<file path="src/rtl/vector_lane_sequencer.sv">
// Sequences 256-bit vector FP ops (VADD, SMUL, VDOT) one 16-bit lane per cycle through a shared scalar ALU lane.
// Optional: define VLS_VDOT_EN to build the dot-product path (DOT_MUL/DOT_ACC states, acc/prod registers).
module vector_lane_sequencer #(
  parameter int LANES  = 16,
  parameter int LANE_W = 16
) (
  input  logic                     clk,
  input  logic                     rst,
  input  logic                     start,
  input  logic [3:0]               opcode,
  input  logic [LANES*LANE_W-1:0]  vec_a,
  input  logic [LANES*LANE_W-1:0]  vec_b,
  input  logic [LANE_W-1:0]        scalar,
  output logic                     busy,
  output logic                     done,
  output logic                     err,
  output logic [LANES*LANE_W-1:0]  result,
  output logic [LANE_W-1:0]        lane_op_1,
  output logic [LANE_W-1:0]        lane_op_2,
  output logic [3:0]               lane_opcode,
  input  logic [LANE_W-1:0]        lane_result
);

  localparam int VW    = LANES * LANE_W;
  localparam int IDX_W = $clog2(LANES);

  localparam logic [3:0] OP_VADD = 4'b0000;
  localparam logic [3:0] OP_SMUL = 4'b0010;
  localparam logic [3:0] OP_NOP  = 4'b1111;
`ifdef VLS_VDOT_EN
  localparam logic [3:0] OP_VDOT = 4'b0001;
`endif

  typedef enum logic [2:0] {
    S_IDLE,
    S_LANE,
`ifdef VLS_VDOT_EN
    S_DOT_MUL,
    S_DOT_ACC,
`endif
    S_DONE
  } state_t;

  state_t             state_q;
  logic [IDX_W-1:0]   idx_q;
  logic [3:0]         opc_q;
  logic [VW-1:0]      a_q;
  logic [VW-1:0]      b_q;
  logic [LANE_W-1:0]  scalar_q;
  logic               busy_q;
  logic               done_q;
  logic               err_q;
  logic [VW-1:0]      result_q;
`ifdef VLS_VDOT_EN
  logic [LANE_W-1:0]  acc_q;
  logic [LANE_W-1:0]  prod_q;
`endif

  logic [LANE_W-1:0]  a_lane;
  logic [LANE_W-1:0]  b_lane;
  logic               last_lane;

  assign a_lane    = a_q[int'(idx_q)*LANE_W +: LANE_W];
  assign b_lane    = b_q[int'(idx_q)*LANE_W +: LANE_W];
  assign last_lane = (idx_q == IDX_W'(LANES - 1));

  // ALU lane inputs are decoded from registered state so lane_result settles within the same cycle.
  always_comb begin
    lane_op_1   = '0;
    lane_op_2   = '0;
    lane_opcode = OP_NOP;
    case (state_q)
      S_LANE: begin
        lane_op_2 = b_lane;
        if (opc_q == OP_SMUL) begin
          lane_op_1   = scalar_q;
          lane_opcode = OP_SMUL;
        end else begin
          lane_op_1   = a_lane;
          lane_opcode = OP_VADD;
        end
      end
`ifdef VLS_VDOT_EN
      S_DOT_MUL: begin
        lane_op_1   = a_lane;
        lane_op_2   = b_lane;
        lane_opcode = OP_VDOT;
      end
      S_DOT_ACC: begin
        lane_op_1   = acc_q;
        lane_op_2   = prod_q;
        lane_opcode = OP_VADD;
      end
`endif
      default: ;
    endcase
  end

  always_ff @(posedge clk or posedge rst) begin
    if (rst) begin
      state_q  <= S_IDLE;
      idx_q    <= '0;
      opc_q    <= '0;
      a_q      <= '0;
      b_q      <= '0;
      scalar_q <= '0;
      busy_q   <= 1'b0;
      done_q   <= 1'b0;
      err_q    <= 1'b0;
      result_q <= '0;
`ifdef VLS_VDOT_EN
      acc_q    <= '0;
      prod_q   <= '0;
`endif
    end else begin
      done_q <= 1'b0;
      case (state_q)
        S_IDLE: begin
          if (start) begin
            opc_q    <= opcode;
            a_q      <= vec_a;
            b_q      <= vec_b;
            scalar_q <= scalar;
            idx_q    <= '0;
            err_q    <= 1'b0;
            busy_q   <= 1'b1;
`ifdef VLS_VDOT_EN
            acc_q    <= '0;
`endif
            case (opcode)
              OP_VADD, OP_SMUL: state_q <= S_LANE;
`ifdef VLS_VDOT_EN
              OP_VDOT: begin
                state_q  <= S_DOT_MUL;
                result_q <= '0;
              end
`endif
              default: begin
                state_q  <= S_DONE;
                done_q   <= 1'b1;
                err_q    <= 1'b1;
                result_q <= '0;
              end
            endcase
          end
        end
        S_LANE: begin
          result_q[int'(idx_q)*LANE_W +: LANE_W] <= lane_result;
          if (last_lane) begin
            state_q <= S_DONE;
            done_q  <= 1'b1;
          end else begin
            idx_q <= idx_q + IDX_W'(1);
          end
        end
`ifdef VLS_VDOT_EN
        S_DOT_MUL: begin
          prod_q  <= lane_result;
          state_q <= S_DOT_ACC;
        end
        S_DOT_ACC: begin
          acc_q    <= lane_result;
          result_q <= VW'(lane_result);
          if (last_lane) begin
            state_q <= S_DONE;
            done_q  <= 1'b1;
          end else begin
            idx_q   <= idx_q + IDX_W'(1);
            state_q <= S_DOT_MUL;
          end
        end
`endif
        S_DONE: begin
          state_q <= S_IDLE;
          busy_q  <= 1'b0;
        end
        default: state_q <= S_IDLE;
      endcase
    end
  end

  assign busy   = busy_q;
  assign done   = done_q;
  assign err    = err_q;
  assign result = result_q;

endmodule

</file>
<file path="config.mk">
export PLATFORM = asap7
export DESIGN_NAME = vector_lane_sequencer
export DESIGN_NICKNAME = d
export VERILOG_FILES = /design/src/rtl/vector_lane_sequencer.sv
export SDC_FILE = /design/constraint.sdc
export NUM_CORES = 2
export LEC_CHECK = 0
export ABC_CLOCK_PERIOD_IN_PS = 3020
export CAP_MARGIN = 20
export CORE_MARGIN = 1.2
export CORE_UTILIZATION = 50
export CORNER = TC
export DETAILED_ROUTE_END_ITERATION = 7
export DONT_BUFFER_PORTS = 1
export PLACE_DENSITY = 0.76
export SYNTH_ARGS = -nofsm -noshare
export SYNTH_HDL_FRONTEND = slang
export SYNTH_SLANG_ARGS = --single-unit
</file>
<file path="constraint.sdc">
# times in ps, capacitances in fF
create_clock -name clk -period 3020 [get_ports clk]
set_input_delay 453 -clock clk [delete_from_list [all_inputs] [get_ports clk]]
set_output_delay 453 -clock clk [all_outputs]
set_load 1 [all_outputs]
</file>
==> qor.csv <==
metric,value,unit
Final #Nets,4798,
ranking of synthesized cells by area,"DFFASRHQNx1 (54%), OA21x2 (10%), NAND2x1 (9.9%)",
die area,0.001291,sq mm
Final WS setup,2002,ps
drt pass-1 iters,4,
FMAX,982.2,MHz
cell taking the most area after synthesis,DFFASRHQNx1,
via count,38169,
number of setup violations in the final report,0,
worst r2r dst,b_q[18],
CP Launch Point,idx_q[0],
Fin. Hold Viols,0,
PD cells,1455,mW/mm^2
relative slew slack,8.105,%
root cell of the clock tree,BUFx8,
post-synth cell types,34,
Synth Cell Area,562.1,sq um
final hold slack,56.55,ps
Post-CTS Setup Repair Bufs,0,
GRT overflow,0,
sequential share of the synthesized area,53.75,%
Post-Synthesis Cells,3649,
Antenna Nets Post-Route,0,
core area,0.001112,sq mm
Syn Area/Cell,0.1540,sq um
Setup Skew,10.01,ps
Leakage,387.8,nW
share of cells above drive strength 1,27.74,%
first-pass GRT wire length,22.10,mm
later-pin clock latency in the skew report,103,ps
crit path DAT,565,ps
Vias/cell,8.321,
H-tree levels,2,
Worst setup SP type,flip-flop,
IO Port Bufs,0,
WL final,15.65,mm
"Max FO, Critical Path",120,
post_cts resized,0,
CP Capture Type,primary output,
row cnt,123,
final core occ,54.72,%
TritonCTS clock tree,built,
Ports,846,
DP Cell Count,4502,
Main synth FF type,DFFASRHQNx1,
vias in the first global route,32627,
hold-critical path depth,1,
max-cap violations,0,
final period utilization,33.71,%
die height,35.93,um
# DRC,0,
min Tclk post-route,1018,ps
reg2reg setup slack,2369,ps
clk slew on worst S/H paths,23,ps
initial core utilization,50.55,%
clk buf depth,3,
Max Transition Viols Final,0,
Worst-Margin Slew,294.1,ps
worst setup path endpoint,lane_op_1[15],
Wirelength per Cell,3.411,um
top-count cell post-synth,DFFASRHQNx1,
post-DP HPWL,11.39,mm
synth warn,1,
final setup TNS,0,ps
"FF+latch count, synth",797,
# fillers,5416,
CP required,2567,ps
hold bufs inserted after CTS,0,
outcome,"finished, final reports clean",
R2R depth,7,
cts bufs inserted,44,
Syn-to-layout area delta,8.230,%
Post-synth ARST share,100.0,%
die width,35.93,um
gr usage total,13.96,%
RSZ-0062 raised after global routing,false,
initial detailed-routing violation count,1477,
worst vdd ir,0.0007299,V
WS Path Type,reg -> out,
RD Place Congestion,0.6085,
largest net degree at the start of global routing,177,
post-synth top area share,53.75,%
pre-CTS WS,2031,ps
fin cells,4587,
Inserted Diodes,0,
hold crit path type,reg -> reg,
# clock sinks,797,
Post-synth top cells,"DFFASRHQNx1 (797), NAND2x1 (636), OA21x2 (551)",
RR Startpoint,state_q[1],
[final cells by class]
class	instances	area [sq um]	share of cell area, %
Tie cell	797	34.86	5.730
Timing Repair Buffer	36	6.648	1.093
Sequential cell	797	302.1	49.66
Clock inverter	16	1.808	0.2972
Inverter	476	21.00	3.451
Tap cell	308	8.981	1.476
Multi-Input combinational cell	2095	217.5	35.75
Clock buffer	62	15.48	2.545
[worst min path at each step]
stage,start,to,slack [ps]
after floorplan,result[240],result[240],55
after global placement,result[253],result[253],57
after detailed placement,result[62],result[62],57
after CTS,result[62],result[62],57
after global routing,result[61],result[61],58
final,result[62],result[62],57
[placed cells by master (no fill, tap or decap), drive strengths merged, types with 5 or more instances in the layout]
master	n
AND2	21
AND3	22
AND4	5
AO21	40
AO22	48
AO32	17
AO33	16
AOI21	17
BUF	98
DFFASRHQN	797
INV	491
NAND2	643
NAND3	17
NOR2	5
OA21	551
OA211	225
OA33	32
OAI22	193
OR2	212
OR4	25
TIEHI	797
[where the power goes]
group | total, W | leakage [nW] | switching, W | internal (W)
Combinational | 0.000299 | 224 | 0.000161 | 0.000138
Sequential | 0.000365 | 138 | 0.0000365 | 0.000329
Clock | 0.000221 | 25.7 | 0.000112 | 0.000109
[layer usage]
metal | routed length, um | vias up | track usage, %
M5 | 1296 | 6 | 6.918
M6 | 2 | 2 | 0
M3 | 6589 | 3788 | 23.88
M4 | 3083 | 663 | 8.606
M2 | 4673 | 21206 | 30.78
M7 | 1 | - | 0
M1 | - | 12504 | -
[registers in the layout (all words and copies together) (netlist names)]
| register | cells |
|---|---|
| scalar_q | 16 |
| err | 1 |
| opc_q | 4 |
| busy | 1 |
| idx_q | 4 |
| a_q | 256 |
| result | 256 |
| done | 1 |
| b_q | 256 |
| state_q | 2 |
[stage by stage]
step,cell area [sq um],total power (W)
finish,608.4,0.0008854
global route,608.4,0.0009093
CTS,605.3,0.0008806
detailed placement,588.0,0.0006640
global placement,588.0,0.0006610
floorplan,596.9,0.0006421
[critical path, cell delays in order, from the launching register on]
cell and delay, ps:
DFFASRHQNx1 67, BUFx6f 67, BUFx6f 79, NAND2x1 19
OA211x2 47, OR4x1 47, OA211x2 41
[cells by family (layout without fill, tap and decap cells)]
group	count (synthesis)	count (layout)	share of synthesized area, %
XOR/XNOR	2	2	0.05706
other	1	797	0.007781
buffers and inverters	756	590	7.579
flip-flops	797	797	53.75
AO/OA/AOI/OAI	1140	1140	23.39
AND/OR/NAND/NOR	953	953	15.21
Power figures use the tool's default switching activity.
